===== src/rtl/multicycle_control_pkg.sv =====
// Shared constants and types for the multicycle MIPS main control FSM:
// opcodes, state codes, datapath select codes and the decoded output bundle.
package multicycle_control_pkg;

    localparam logic [5:0] OP_RTYPE = 6'b000000;
    localparam logic [5:0] OP_LW    = 6'b100011;
    localparam logic [5:0] OP_SW    = 6'b101011;
    localparam logic [5:0] OP_BEQ   = 6'b000100;
    localparam logic [5:0] OP_J     = 6'b000010;
    localparam logic [5:0] OP_ADDI  = 6'b001000;

    // Codes 13..15 are unused; they decode to all-zero outputs.
    localparam logic [3:0] S_RESET  = 4'd0;
    localparam logic [3:0] S_FETCH  = 4'd1;
    localparam logic [3:0] S_DECODE = 4'd2;
    localparam logic [3:0] S_MEMADR = 4'd3;
    localparam logic [3:0] S_MEMRD  = 4'd4;
    localparam logic [3:0] S_MEMWB  = 4'd5;
    localparam logic [3:0] S_MEMWR  = 4'd6;
    localparam logic [3:0] S_EXEC   = 4'd7;
    localparam logic [3:0] S_ALUWB  = 4'd8;
    localparam logic [3:0] S_BRANCH = 4'd9;
    localparam logic [3:0] S_JUMP   = 4'd10;
    localparam logic [3:0] S_ADDIEX = 4'd11;
    localparam logic [3:0] S_ADDIWB = 4'd12;

    localparam logic [1:0] ALUOP_ADD   = 2'b00;
    localparam logic [1:0] ALUOP_SUB   = 2'b01;
    localparam logic [1:0] ALUOP_FUNCT = 2'b10;
    localparam logic [1:0] ALUOP_ADDI  = 2'b11;

    localparam logic [1:0] SRCB_B       = 2'b00;
    localparam logic [1:0] SRCB_FOUR    = 2'b01;
    localparam logic [1:0] SRCB_IMM     = 2'b10;
    localparam logic [1:0] SRCB_IMM_SH2 = 2'b11;

    localparam logic [1:0] PCSRC_ALU    = 2'b00;
    localparam logic [1:0] PCSRC_ALUOUT = 2'b01;
    localparam logic [1:0] PCSRC_JUMP   = 2'b10;

    typedef struct packed {
        logic       pc_write;
        logic       pc_write_cond;
        logic       iord;
        logic       mem_read;
        logic       mem_write;
        logic       ir_write;
        logic       mem_to_reg;
        logic       reg_dst;
        logic       reg_write;
        logic       alu_src_a;
        logic [1:0] alu_src_b;
        logic [1:0] alu_op;
        logic [1:0] pc_source;
        logic       busy;
    } ctrl_t;

endpackage


===== src/rtl/multicycle_control_if.sv =====
// Control bundle between the main FSM (master) and the multicycle datapath (slave).
interface multicycle_control_if;

    logic [5:0] Op;
    logic       MemReady;
    logic       PCWrite;
    logic       PCWriteCond;
    logic       IorD;
    logic       MemRead;
    logic       MemWrite;
    logic       IRWrite;
    logic       MemtoReg;
    logic       RegDst;
    logic       RegWrite;
    logic       ALUSrcA;
    logic [1:0] ALUSrcB;
    logic [1:0] ALUOp;
    logic [1:0] PCSource;
    logic       Busy;

    modport master (
        input  Op, MemReady,
        output PCWrite, PCWriteCond, IorD, MemRead, MemWrite, IRWrite, MemtoReg,
               RegDst, RegWrite, ALUSrcA, ALUSrcB, ALUOp, PCSource, Busy
    );

    modport slave (
        output Op, MemReady,
        input  PCWrite, PCWriteCond, IorD, MemRead, MemWrite, IRWrite, MemtoReg,
               RegDst, RegWrite, ALUSrcA, ALUSrcB, ALUOp, PCSource, Busy
    );

endinterface


===== src/rtl/multicycle_control_outdec.sv =====
// Combinational Moore output decode: state (plus MemReady in fetch only) to the
// full control bundle. Unlisted signals default to 0 in every state.
module multicycle_control_outdec
    import multicycle_control_pkg::*;
(
    input  logic [3:0] state_i,
    input  logic       mem_ready_i,
    output ctrl_t      ctrl_o
);

    always_comb begin
        ctrl_o      = '0;
        ctrl_o.busy = (state_i >= S_DECODE) && (state_i <= S_ADDIWB);
        case (state_i)
            S_FETCH: begin
                ctrl_o.mem_read  = 1'b1;
                ctrl_o.alu_src_b = SRCB_FOUR;
                ctrl_o.ir_write  = mem_ready_i;
                ctrl_o.pc_write  = mem_ready_i;
            end
            S_DECODE: ctrl_o.alu_src_b = SRCB_IMM_SH2;
            S_MEMADR: begin
                ctrl_o.alu_src_a = 1'b1;
                ctrl_o.alu_src_b = SRCB_IMM;
            end
            S_MEMRD: begin
                ctrl_o.mem_read = 1'b1;
                ctrl_o.iord     = 1'b1;
            end
            S_MEMWB: begin
                ctrl_o.reg_write  = 1'b1;
                ctrl_o.mem_to_reg = 1'b1;
            end
            S_MEMWR: begin
                ctrl_o.mem_write = 1'b1;
                ctrl_o.iord      = 1'b1;
            end
            S_EXEC: begin
                ctrl_o.alu_src_a = 1'b1;
                ctrl_o.alu_src_b = SRCB_B;
                ctrl_o.alu_op    = ALUOP_FUNCT;
            end
            S_ALUWB: begin
                ctrl_o.reg_write = 1'b1;
                ctrl_o.reg_dst   = 1'b1;
            end
            S_BRANCH: begin
                ctrl_o.alu_src_a     = 1'b1;
                ctrl_o.alu_src_b     = SRCB_B;
                ctrl_o.alu_op        = ALUOP_SUB;
                ctrl_o.pc_write_cond = 1'b1;
                ctrl_o.pc_source     = PCSRC_ALUOUT;
            end
            S_JUMP: begin
                ctrl_o.pc_write  = 1'b1;
                ctrl_o.pc_source = PCSRC_JUMP;
            end
            S_ADDIEX: begin
                ctrl_o.alu_src_a = 1'b1;
                ctrl_o.alu_src_b = SRCB_IMM;
                ctrl_o.alu_op    = ALUOP_ADDI;
            end
            S_ADDIWB: ctrl_o.reg_write = 1'b1;
            default: ;
        endcase
    end

endmodule


===== src/rtl/multicycle_control.sv =====
// Main control FSM for the multicycle MIPS datapath: state register and
// opcode-driven sequencing; output decode lives in multicycle_control_outdec.
module multicycle_control
    import multicycle_control_pkg::*;
#(
    parameter bit MEM_WAIT_EN = 1'b1
) (
    input  logic                clk,
    input  logic                reset,
    multicycle_control_if.master bus
);

    logic [3:0] state_q, state_d;
    logic       mem_rdy;
    ctrl_t      ctrl;

    assign mem_rdy = MEM_WAIT_EN ? bus.MemReady : 1'b1;

    always_comb begin
        state_d = state_q;
        case (state_q)
            S_RESET: state_d = S_FETCH;
            S_FETCH: if (mem_rdy) state_d = S_DECODE;
            S_DECODE: begin
                case (bus.Op)
                    OP_LW, OP_SW: state_d = S_MEMADR;
                    OP_RTYPE:     state_d = S_EXEC;
                    OP_BEQ:       state_d = S_BRANCH;
                    OP_J:         state_d = S_JUMP;
                    OP_ADDI:      state_d = S_ADDIEX;
                    default:      state_d = S_FETCH;
                endcase
            end
            S_MEMADR: state_d = (bus.Op == OP_SW) ? S_MEMWR : S_MEMRD;
            S_MEMRD:  if (mem_rdy) state_d = S_MEMWB;
            S_MEMWR:  if (mem_rdy) state_d = S_FETCH;
            S_EXEC:   state_d = S_ALUWB;
            S_ADDIEX: state_d = S_ADDIWB;
            default:  state_d = S_FETCH;
        endcase
    end

    always_ff @(posedge clk or posedge reset) begin
        if (reset) begin
            state_q <= S_RESET;
        end else begin
            state_q <= state_d;
        end
    end

    multicycle_control_outdec u_outdec (
        .state_i     (state_q),
        .mem_ready_i (mem_rdy),
        .ctrl_o      (ctrl)
    );

    assign bus.PCWrite     = ctrl.pc_write;
    assign bus.PCWriteCond = ctrl.pc_write_cond;
    assign bus.IorD        = ctrl.iord;
    assign bus.MemRead     = ctrl.mem_read;
    assign bus.MemWrite    = ctrl.mem_write;
    assign bus.IRWrite     = ctrl.ir_write;
    assign bus.MemtoReg    = ctrl.mem_to_reg;
    assign bus.RegDst      = ctrl.reg_dst;
    assign bus.RegWrite    = ctrl.reg_write;
    assign bus.ALUSrcA     = ctrl.alu_src_a;
    assign bus.ALUSrcB     = ctrl.alu_src_b;
    assign bus.ALUOp       = ctrl.alu_op;
    assign bus.PCSource    = ctrl.pc_source;
    assign bus.Busy        = ctrl.busy;

endmodule


===== src/flat_wrapper.sv =====
// flat-port wrapper written by rule: the top's interface ports become plain ports
module multicycle_control_flat import multicycle_control_pkg::*;
#(
    parameter bit MEM_WAIT_EN = 1'b1
)
  (clk, reset, bus_Op, bus_MemReady, bus_PCWrite, bus_PCWriteCond, bus_IorD, bus_MemRead, bus_MemWrite, bus_IRWrite, bus_MemtoReg, bus_RegDst, bus_RegWrite, bus_ALUSrcA, bus_ALUSrcB, bus_ALUOp, bus_PCSource, bus_Busy);
  multicycle_control_if bus_i ();
  input  logic clk;
  input  logic reset;
  input wire logic [$bits(bus_i.Op)-1:0] bus_Op;
  input wire logic [$bits(bus_i.MemReady)-1:0] bus_MemReady;
  output wire logic [$bits(bus_i.PCWrite)-1:0] bus_PCWrite;
  output wire logic [$bits(bus_i.PCWriteCond)-1:0] bus_PCWriteCond;
  output wire logic [$bits(bus_i.IorD)-1:0] bus_IorD;
  output wire logic [$bits(bus_i.MemRead)-1:0] bus_MemRead;
  output wire logic [$bits(bus_i.MemWrite)-1:0] bus_MemWrite;
  output wire logic [$bits(bus_i.IRWrite)-1:0] bus_IRWrite;
  output wire logic [$bits(bus_i.MemtoReg)-1:0] bus_MemtoReg;
  output wire logic [$bits(bus_i.RegDst)-1:0] bus_RegDst;
  output wire logic [$bits(bus_i.RegWrite)-1:0] bus_RegWrite;
  output wire logic [$bits(bus_i.ALUSrcA)-1:0] bus_ALUSrcA;
  output wire logic [$bits(bus_i.ALUSrcB)-1:0] bus_ALUSrcB;
  output wire logic [$bits(bus_i.ALUOp)-1:0] bus_ALUOp;
  output wire logic [$bits(bus_i.PCSource)-1:0] bus_PCSource;
  output wire logic [$bits(bus_i.Busy)-1:0] bus_Busy;
  assign bus_i.Op = bus_Op;
  assign bus_i.MemReady = bus_MemReady;
  assign bus_PCWrite = bus_i.PCWrite;
  assign bus_PCWriteCond = bus_i.PCWriteCond;
  assign bus_IorD = bus_i.IorD;
  assign bus_MemRead = bus_i.MemRead;
  assign bus_MemWrite = bus_i.MemWrite;
  assign bus_IRWrite = bus_i.IRWrite;
  assign bus_MemtoReg = bus_i.MemtoReg;
  assign bus_RegDst = bus_i.RegDst;
  assign bus_RegWrite = bus_i.RegWrite;
  assign bus_ALUSrcA = bus_i.ALUSrcA;
  assign bus_ALUSrcB = bus_i.ALUSrcB;
  assign bus_ALUOp = bus_i.ALUOp;
  assign bus_PCSource = bus_i.PCSource;
  assign bus_Busy = bus_i.Busy;
  multicycle_control #(.MEM_WAIT_EN(MEM_WAIT_EN)) u_core (.clk(clk), .reset(reset), .bus(bus_i));
endmodule

===== config.mk =====
export PLATFORM = ihp-sg13g2
export DESIGN_NAME = multicycle_control_flat
export DESIGN_NICKNAME = d
export VERILOG_FILES = /design/src/rtl/multicycle_control_pkg.sv /design/src/rtl/multicycle_control_if.sv /design/src/rtl/multicycle_control_outdec.sv /design/src/rtl/multicycle_control.sv /design/src/flat_wrapper.sv
export SDC_FILE = /design/constraint.sdc
export NUM_CORES = 1
export LEC_CHECK = 0
export BUFFER_PORTS_ARGS = -buffer_cell sg13g2_buf_4
export CORE_AREA = 18 18 81 84
export CTS_BUF_LIST = sg13g2_buf_16
export DETAILED_ROUTE_END_ITERATION = 8
export DIE_AREA = 0 0 99 102
export GPL_TIMING_DRIVEN = 0
export PLACE_DENSITY = 0.49
export SYNTH_ARGS = -nofsm -noshare
export SYNTH_HDL_FRONTEND = slang
export SYNTH_SLANG_ARGS = --single-unit

===== constraint.sdc =====
create_clock -name clk -period 1.5 [get_ports clk]
set_input_delay 0.075 -clock clk [delete_from_list [all_inputs] [get_ports clk]]
set_output_delay 0.075 -clock clk [all_outputs]
set_load 0.02 [all_outputs]

; Word level (Yosys, flattened, before mapping)
; Index checks and enable logic that the tools add are counted.
[word_totals]
register_bits = 4
latchBits = 0
ram_bits = 0
mem_bits_ro = 0
in_bits = 9
out_inout_bits = 17
word_cells = 51
n_memories = 0
[op_classes]
addsub = 0
mul = 0
n_div = 0
n_lt_le_gt_ge = 2
n_eq_ne = 20
shifts = 0
muxes = 19
n_bitwise = 0
n_reduce_logical = 9
[op_table]
columns = operator, n
row1 = 4-bit case mux with 7 select lines, 1
row2 = 4-bit equality test (second input constant), 5
row3 = 4-bit case mux with 5 select lines, 1
row4 = 4-bit by 3-bit equality test with 1-bit output (second input constant), 4
row5 = 6-bit equality test (second input constant), 2
row6 = 4-bit two-way mux, 3
row7 = 2-bit case mux with 3 select lines, 2
row8 = 1-bit two-way mux, 9
row9 = 4-bit by 2-bit equality test with 1-bit output (second input constant), 2
row10 = 2-bit OR reduction, 4
row11 = 6-bit by 2-bit equality test with 1-bit output (second input constant), 1
row12 = 6-bit by 3-bit equality test with 1-bit output (second input constant), 1
row13 = 6-bit by 4-bit equality test with 1-bit output (second input constant), 1
row14 = 6-bit zero test, 1
row15 = 2-bit inequality test (second input constant), 3
row16 = 4-bit by 1-bit equality test with 1-bit output (second input constant), 1
row17 = 4-bit by 2-bit greater-or-equal comparator with 1-bit output (second input constant), 1
row18 = 4-bit <= comparator (second input constant), 1
row19 = 2-bit case mux with 2 select lines, 1
row20 = 4-bit OR reduction, 1
row21 = 3-bit AND reduction, 1
row22 = 3-bit OR reduction, 1
row23 = 2-bit two-way mux, 1
row24 = 1-bit case mux with 2 select lines, 1
row25 = 1-bit logical AND, 1

; Depth between registers and ports, before layout
; Gate-level depths: netlist of run 1.
[logic_depth]
ltp_word = 4
ltp_mapped = 6

; Hierarchy
; A second synthesis of run 1 with hierarchy kept.
[hier_totals]
cells_unflattened = 88
area_unflattened_um2 = 1035.9
[modules_own_cells]
columns = mod, instances, cells_per_inst, area_each_um2, seq_area_each_um2
row1 = multicycle_control, 1, 47, 604.1, 196.0
row2 = multicycle_control_outdec, 1, 41, 431.8, 0.0

; Worst setup path before layout of run 1
; Ideal clock, no wire load.
[synth_timing]
kind = register to output
start = reg u_core.state_q[3]
end = out bus_PCSource[0]
arrival_time_ns = 1.113
required_ns = 1.425
slack_ns = 0.312
path_stages_with_launch = 6
cell_sequence = dfrbpq_1 -> buf_4 -> inv_1 -> nor3_1 -> nor2b_1 -> buf_1
[synth_between]
elab_chain_cells = 2
[synth_lines]
columns = element, line
row1 = from (decl), multicycle_control.sv:13  ; logic [3:0] state_q, state_d;
row2 = from (signal assigned), multicycle_control.sv:47  ; state_q <= state_d;
row3 = 4-bit equality test, multicycle_control_outdec.sv:14  ; case (state_i)
row4 = 2-bit case mux with 2 select lines *, multicycle_control_outdec.sv:14
row5 = to (decl), flat_wrapper.sv:24  ; output wire logic [$bits(bus_i.PCSource)-1:0] bus_PCSource;
; Every way passes the cells marked *; elsewhere a longest branch is shown, timed or not.

; Worst setup path in the final report of run 1
; Ends and elaborated chain as after synthesis.

==> run metrics, run 1 <==
flip-flop count of the largest register after layout 4; max-fanout violation count 0; number of synthesis warnings 1; io pins 26; number of port buffers 25; Setup crit end kind output pin; fin util 38.0%; die area 10100 um2; Pwr Total 0.00152 W; Antenna Nets Post-Route 0; antenna cell count 0; CP max stage delay 220 ps; Final min period 1350 ps; hold_buf cts 0; Die X-Extent 99 um; biggest regs u_core.state_q (4); Die H 102 um; kind of cell adding the most delay to the critical path buffers and inverters; CP arrival 1280 ps; Clock Skews 0.231 ps; Max-Cap Viols 0; RSZ-0062 raised after global routing false; DRT iter0 DRCs 35; Vias/cell 5.26; vias in the first global route 637; DP HPWL 2.09 mm; drc violations 0; Min-Delay Path Class in2async; share of post-route cells with drive strength above 1 31.6%; status completed; tapcell count 0; CORE AREA 4010 um2; Synth Flop Type dfrbpq_1; Worst Path Required 1420 ps; Leak 169 nW; Pre-Repair DR Iteration Count 4; critical path type reg2out; period utilization 90.2%; worst path bufs/invs 5; Layout fillers 267; drt total wl 2.45 mm; Slowest-stage cell, CP dfrbpq_1; clock slew at reported path FFs 20 ps; Clock Latency Late Sink 110 ps; largest fanout on the critical path 8; Yosys cell types 27; Nets 125; commonest non-fill, non-tap cells in the layout 26 x buf_4, 12 x nor2_1, 7 x a21oi_1; total CTS buffers 3; R2R Setup Slk 470 ps; Initial Utilization 24.8%; CTS tree done; Root Buffer buf_16; most common cell after layout, fill and taps aside buf_4; CP Launch Type flip-flop; htree depth 1; pin count of the biggest net entering global routing 9; gr ovfl total 0; Pins Over Slew Limit 0; setup violators final 0; register bit total from synthesis 4; mapped cell area 996 um2; Largest Register u_core.state_q; postcts setup bufs 0; Total GRT Usage 3.54%; final hold viol count 0; first-pass GRT wire length 3.90 mm; antenna violations before repair 0; maximum ir drop on the vdd rail 5.87 mV; Mapped Cells 82; GPL Wtd Cong 0.489; worst-margin pin slew 224 ps; critical path cell sequence buf_4 > buf_1 > inv_1 > nor3_1 > nor2b_1 > buf_1 > buf_4; PostCTS Resize Cnt 0; layout overhead on the synthesized area 53.0%; syn_nets 91; DR vias 600; Max clock buf depth 2; setup TNS 0 ps; post-synthesis sequential area ratio 19.7%; Wirelength per Cell 21.5 um; Sink Count 4; Slew HR 91.1%; PwrDens 996 nW/um2; Avg Cell Area, Syn 12.1 um2; highest clock rate 739 MHz; # rows 17
-- worst register-to-register path: cells and delay by family, from the launching register on --
kind                   cells  stage delay (ps)
and+or+nand+nor            4              380
AOI/OAI and AO/OA          1               70
DFF                        1              200
buffers and inverters      2              250
-- cell families after synthesis --
| kind of cell | synth area share (%) |
|---|---|
| xor gates and xnor gates | 5.83 |
| muxes | 1.82 |
| buffers and inverters | 14.8 |
| AOI/OAI and AO/OA | 13.1 |
| and+or+nand+nor | 44.8 |
| DFF | 19.7 |
-- stage by stage --
| step | cell area [um2] | hold slack, ps | std cells | setup slack [ps] |
|---|---|---|---|---|
| after floorplan | 996 | 240 | 82 | 312 |
| after global placement | 1360 | 346 | 107 | 484 |
| after detailed placement | 1390 | 349 | 111 | 268 |
| after CTS | 1520 | 230 | 114 | 147 |
| after global routing | 1520 | 242 | 114 | 31.3 |
| final | 1520 | 228 | 114 | 147 |
-- area by class of cell --
class	count	area (um2)	area share, %
multi-input combinational	68	653	42.9
timing repair buffer	29	392	25.7
sequential	4	196	12.9
clock buffer	3	136	8.93
buffer	7	131	8.57
inverter	3	16.3	1.07
-- power by group --
group,internal (W),total (W),switching [W]
clock network,0.000290,0.000342,0.0000522
logic,0.000474,0.000924,0.000450
registers,0.000217,0.000252,0.0000344
total,0.000981,0.00152,0.000536
-- path summary, 6_finish.rpt --
| check | cells after the start | endpoint | startpoint |
|---|---|---|---|
| worst min register to register | 3 | u_core.state_q[0]$_DFFE_PP0P_ | u_core.state_q[3]$_DFFE_PP0P_ |
| worst min-delay path | 2 | u_core.state_q[2]$_DFFE_PP0P_ | reset |
| max in group asynchronous | 2 | u_core.state_q[1]$_DFFE_PP0P_ | reset |
| worst max register to register | 7 | u_core.state_q[1]$_DFFE_PP0P_ | u_core.state_q[3]$_DFFE_PP0P_ |
| min in group clk | 4 | u_core.state_q[0]$_DFFE_PP0P_ | bus_MemReady |
| worst max-delay path | 7 | bus_PCSource[0] | u_core.state_q[3]$_DFFE_PP0P_ |
-- cells in the mapped netlist (2+ instances only) --
master	n	area, um2
nand3_1	2	18.1
or2_1	3	27.2
nor3_1	5	45.4
dfrbpq_1	4	196
buf_8	2	47.2
xor2_1	3	43.5
a22oi_1	2	21.7
nand2_1	6	43.5
o21ai_1	5	45.4
nor2_1	12	87.1
buf_1	2	14.5
nor2b_1	6	54.4
a21oi_1	7	63.5
inv_1	3	16.3
and3_1	3	38.1
and2_1	6	54.4
-- layer usage --
metal	up-vias	global-route usage (%)	wire [um]	part of all wire, %
Metal5	-	0	0	0
Metal4	0	0	0	0
Metal3	2	5.13	972	40
Metal1	341	-	-	-
Metal2	257	9.45	1480	60
Note: power is estimated with default switching activity, not from simulation.
==> inputs of run 2 (changes only) <==
--- a/config.mk
+++ b/config.mk
@@ -12,6 +12,7 @@
 export DIE_AREA = 0 0 99 102
 export GPL_TIMING_DRIVEN = 0
 export PLACE_DENSITY = 0.49
+export SETUP_SLACK_MARGIN = 0.3
 export SYNTH_ARGS = -nofsm -noshare
 export SYNTH_HDL_FRONTEND = slang
 export SYNTH_SLANG_ARGS = --single-unit
==> run 2 against run 1 <==
Effect of this change: sequential share of layout area is 0.24 points lower; die area stayed put; critical path depth stayed put; critical endpoint unchanged; largest cell class unchanged.
==> run metrics, run 2 (synthesis results as in run 1) <==
Max-Cap Viols 0 (unchanged); Die H 102 um (unchanged); drt total wl 2.44 mm (was 2.45 mm); Initial Utilization 24.8% (unchanged); Final min period 1160 ps (was 1350 ps); DP HPWL 2.09 mm (unchanged); worst reg2reg path startpoint u_core.state_q[3]$_DFFE_PP0P_ (unchanged); biggest regs u_core.state_q (4) (unchanged); Finished Cell Area 1550 um2 (was 1520 um2); Largest Register u_core.state_q (unchanged); number of port buffers 25 (unchanged); wire length on Metal2 1.49 mm (was 1.48 mm); Leak 167 nW (was 169 nW); DRT iter0 DRCs 43 (was 35); Total GRT Usage 3.57% (was 3.54%); Sink Count 4 (unchanged); most common cell after layout, fill and taps aside buf_4 (unchanged); setup TNS 0 ps (unchanged); Pwr Total 0.00154 W (was 0.00152 W); Slowest-stage cell, CP dfrbpq_1 (unchanged); setup violators final 0 (unchanged); Worst Path Required 1420 ps (about the same); share of post-route cells with drive strength above 1 37.7% (was 31.6%); CP max stage delay 210 ps (was 220 ps); critical path cell sequence buf_4 > buf_2 > inv_2 > nor3_2 > nor2b_2 > buf_1 > buf_4 (was buf_4 > buf_1 > inv_1 > nor3_1 > nor2b_1 > buf_1 > buf_4); GPL Wtd Cong 0.489 (unchanged); largest fanout on the critical path 8 (unchanged); Post-DP Area 1390 um2 (unchanged); drc violations 0 (unchanged); flip-flop count of the largest register after layout 4 (unchanged); CP Launch Type flip-flop (unchanged); Min-Delay Path Class in2async (unchanged); Root Buffer buf_16 (unchanged); critical path type reg2out (unchanged); layout overhead on the synthesized area 55.9% (was 53.0%); Antenna Nets Post-Route 0 (unchanged); Clock Skews 0.231 ps (unchanged); status completed (unchanged); first-pass GRT wire length 3.92 mm (was 3.90 mm); gr ovfl total 0 (unchanged); # rows 17 (unchanged); maximum ir drop on the vdd rail 5.88 mV (was 5.87 mV); max-fanout violation count 0 (unchanged); Pre-Repair DR Iteration Count 4 (unchanged); Metal3 routed WL 931 um (was 972 um); Max clock buf depth 2 (unchanged); CORE AREA 4010 um2 (unchanged); CTS tree done (unchanged); antenna cell count 0 (unchanged); clock slew at reported path FFs 20 ps (about the same); Nets 125 (unchanged); io pins 26 (unchanged); period utilization 77.2% (was 90.2%); htree depth 1 (unchanged); RSZ-0062 raised after global routing true (was false); PwrDens 992 nW/um2 (was 996 nW/um2); WL Metal4 15 um (was 0 um); Clock Latency Late Sink 110 ps (about the same); antenna violations before repair 0 (unchanged); CP arrival 1080 ps (was 1280 ps); final hold viol count 0 (unchanged); crit path from u_core.state_q[3]$_DFFE_PP0P_ (unchanged); Die X-Extent 99 um (unchanged); Slew HR 92.7% (was 91.1%); critical path's most frequent cell buf_4; pin count of the biggest net entering global routing 9 (unchanged); total CTS buffers 3 (unchanged); DR vias 590 (was 600); Setup crit end kind output pin (unchanged); hold_buf cts 0 (unchanged); die area 10100 um2 (unchanged); worst-margin pin slew 183 ps (was 224 ps); Pins Over Slew Limit 0 (unchanged); R2R Setup Slk 510 ps (was 470 ps); Vias/cell 5.18 (was 5.26); tapcell count 0 (unchanged); Wirelength per Cell 21.4 um (was 21.5 um); highest clock rate 863 MHz (was 739 MHz); commonest non-fill, non-tap cells in the layout 26 x buf_4, 12 x nor2_1, 7 x a21oi_1 (unchanged); vias in the first global route 642 (was 637)
## run 2: cell count changes in the layout (fill, tap and decap cells not counted)
| cell | delta |
|---|---|
| nor2b_1 | -1 |
| inv_1 | -1 |
| buf_1 | -3 |
| nor2b_2 | +1 |
| nor3_1 | -1 |
| nor4_1 | -1 |
| inv_2 | +1 |
| nor3_2 | +1 |
| nor4_2 | +1 |
| buf_2 | +3 |
## run 2: report_power, final
group	internal, W	total [W]	switching (W)
combinational	0.000486	0.000946	0.000460
sequential	0.000217	0.000252	0.0000345
clock	0.000290	0.000342	0.0000522
total	0.000993	0.00154	0.000547
## run 2: what timing repair did
| action | in CTS | in global routing |
|---|---|---|
| resized for setup | 4 | 3 |
| setup buffers | 0 | 0 |
| pin swaps | 0 | 0 |
| endpoints found under the setup margin | 3 | 5 |
## run 2: cell type report
type / count / area (um2)
multi-input cells: 68 / 675
repair buffers: 29 / 397
fillers: 266 / 2460
flip-flops and latches: 4 / 196
plain buffers: 7 / 131
inverters: 3 / 18.1
clock buffers: 3 / 136
## run 2: per-layer routing
layer	part of all wire [%]	GRT usage [%]	up-vias
Metal4	0.62	0	0
Metal3	38	5.13	4
Metal1	-	-	340
Metal5	0	0	-
Metal2	61	9.59	246
## run 2: final timing paths
check	endpoint	cells after the start
min	u_core.state_q[2]$_DFFE_PP0P_	2
min in group clk	u_core.state_q[0]$_DFFE_PP0P_	4
max	bus_PCSource[0]	7
min reg2reg	u_core.state_q[0]$_DFFE_PP0P_	3
max reg2reg	u_core.state_q[1]$_DFFE_PP0P_	7
max in group asynchronous	u_core.state_q[1]$_DFFE_PP0P_	2
## run 2: critical path: cells and delay by family (launching register included)
family	cells	cell delay, ps
DFF	1	210
and+or+nand+nor	2	250
buffers and inverters	5	510
## run 2: per-stage QoR
stage	hold slack [ps]	std cells	worst slack [ps]	utilization (%)
2_1_floorplan	240	82	312	-
3_3_place_gp	346	107	484	33.9
3_5_place_dp	349	111	268	34.6
4_1_cts	230	114	295	38.4
5_1_grt	242	114	259	38.7
6_report	228	114	341	38.7
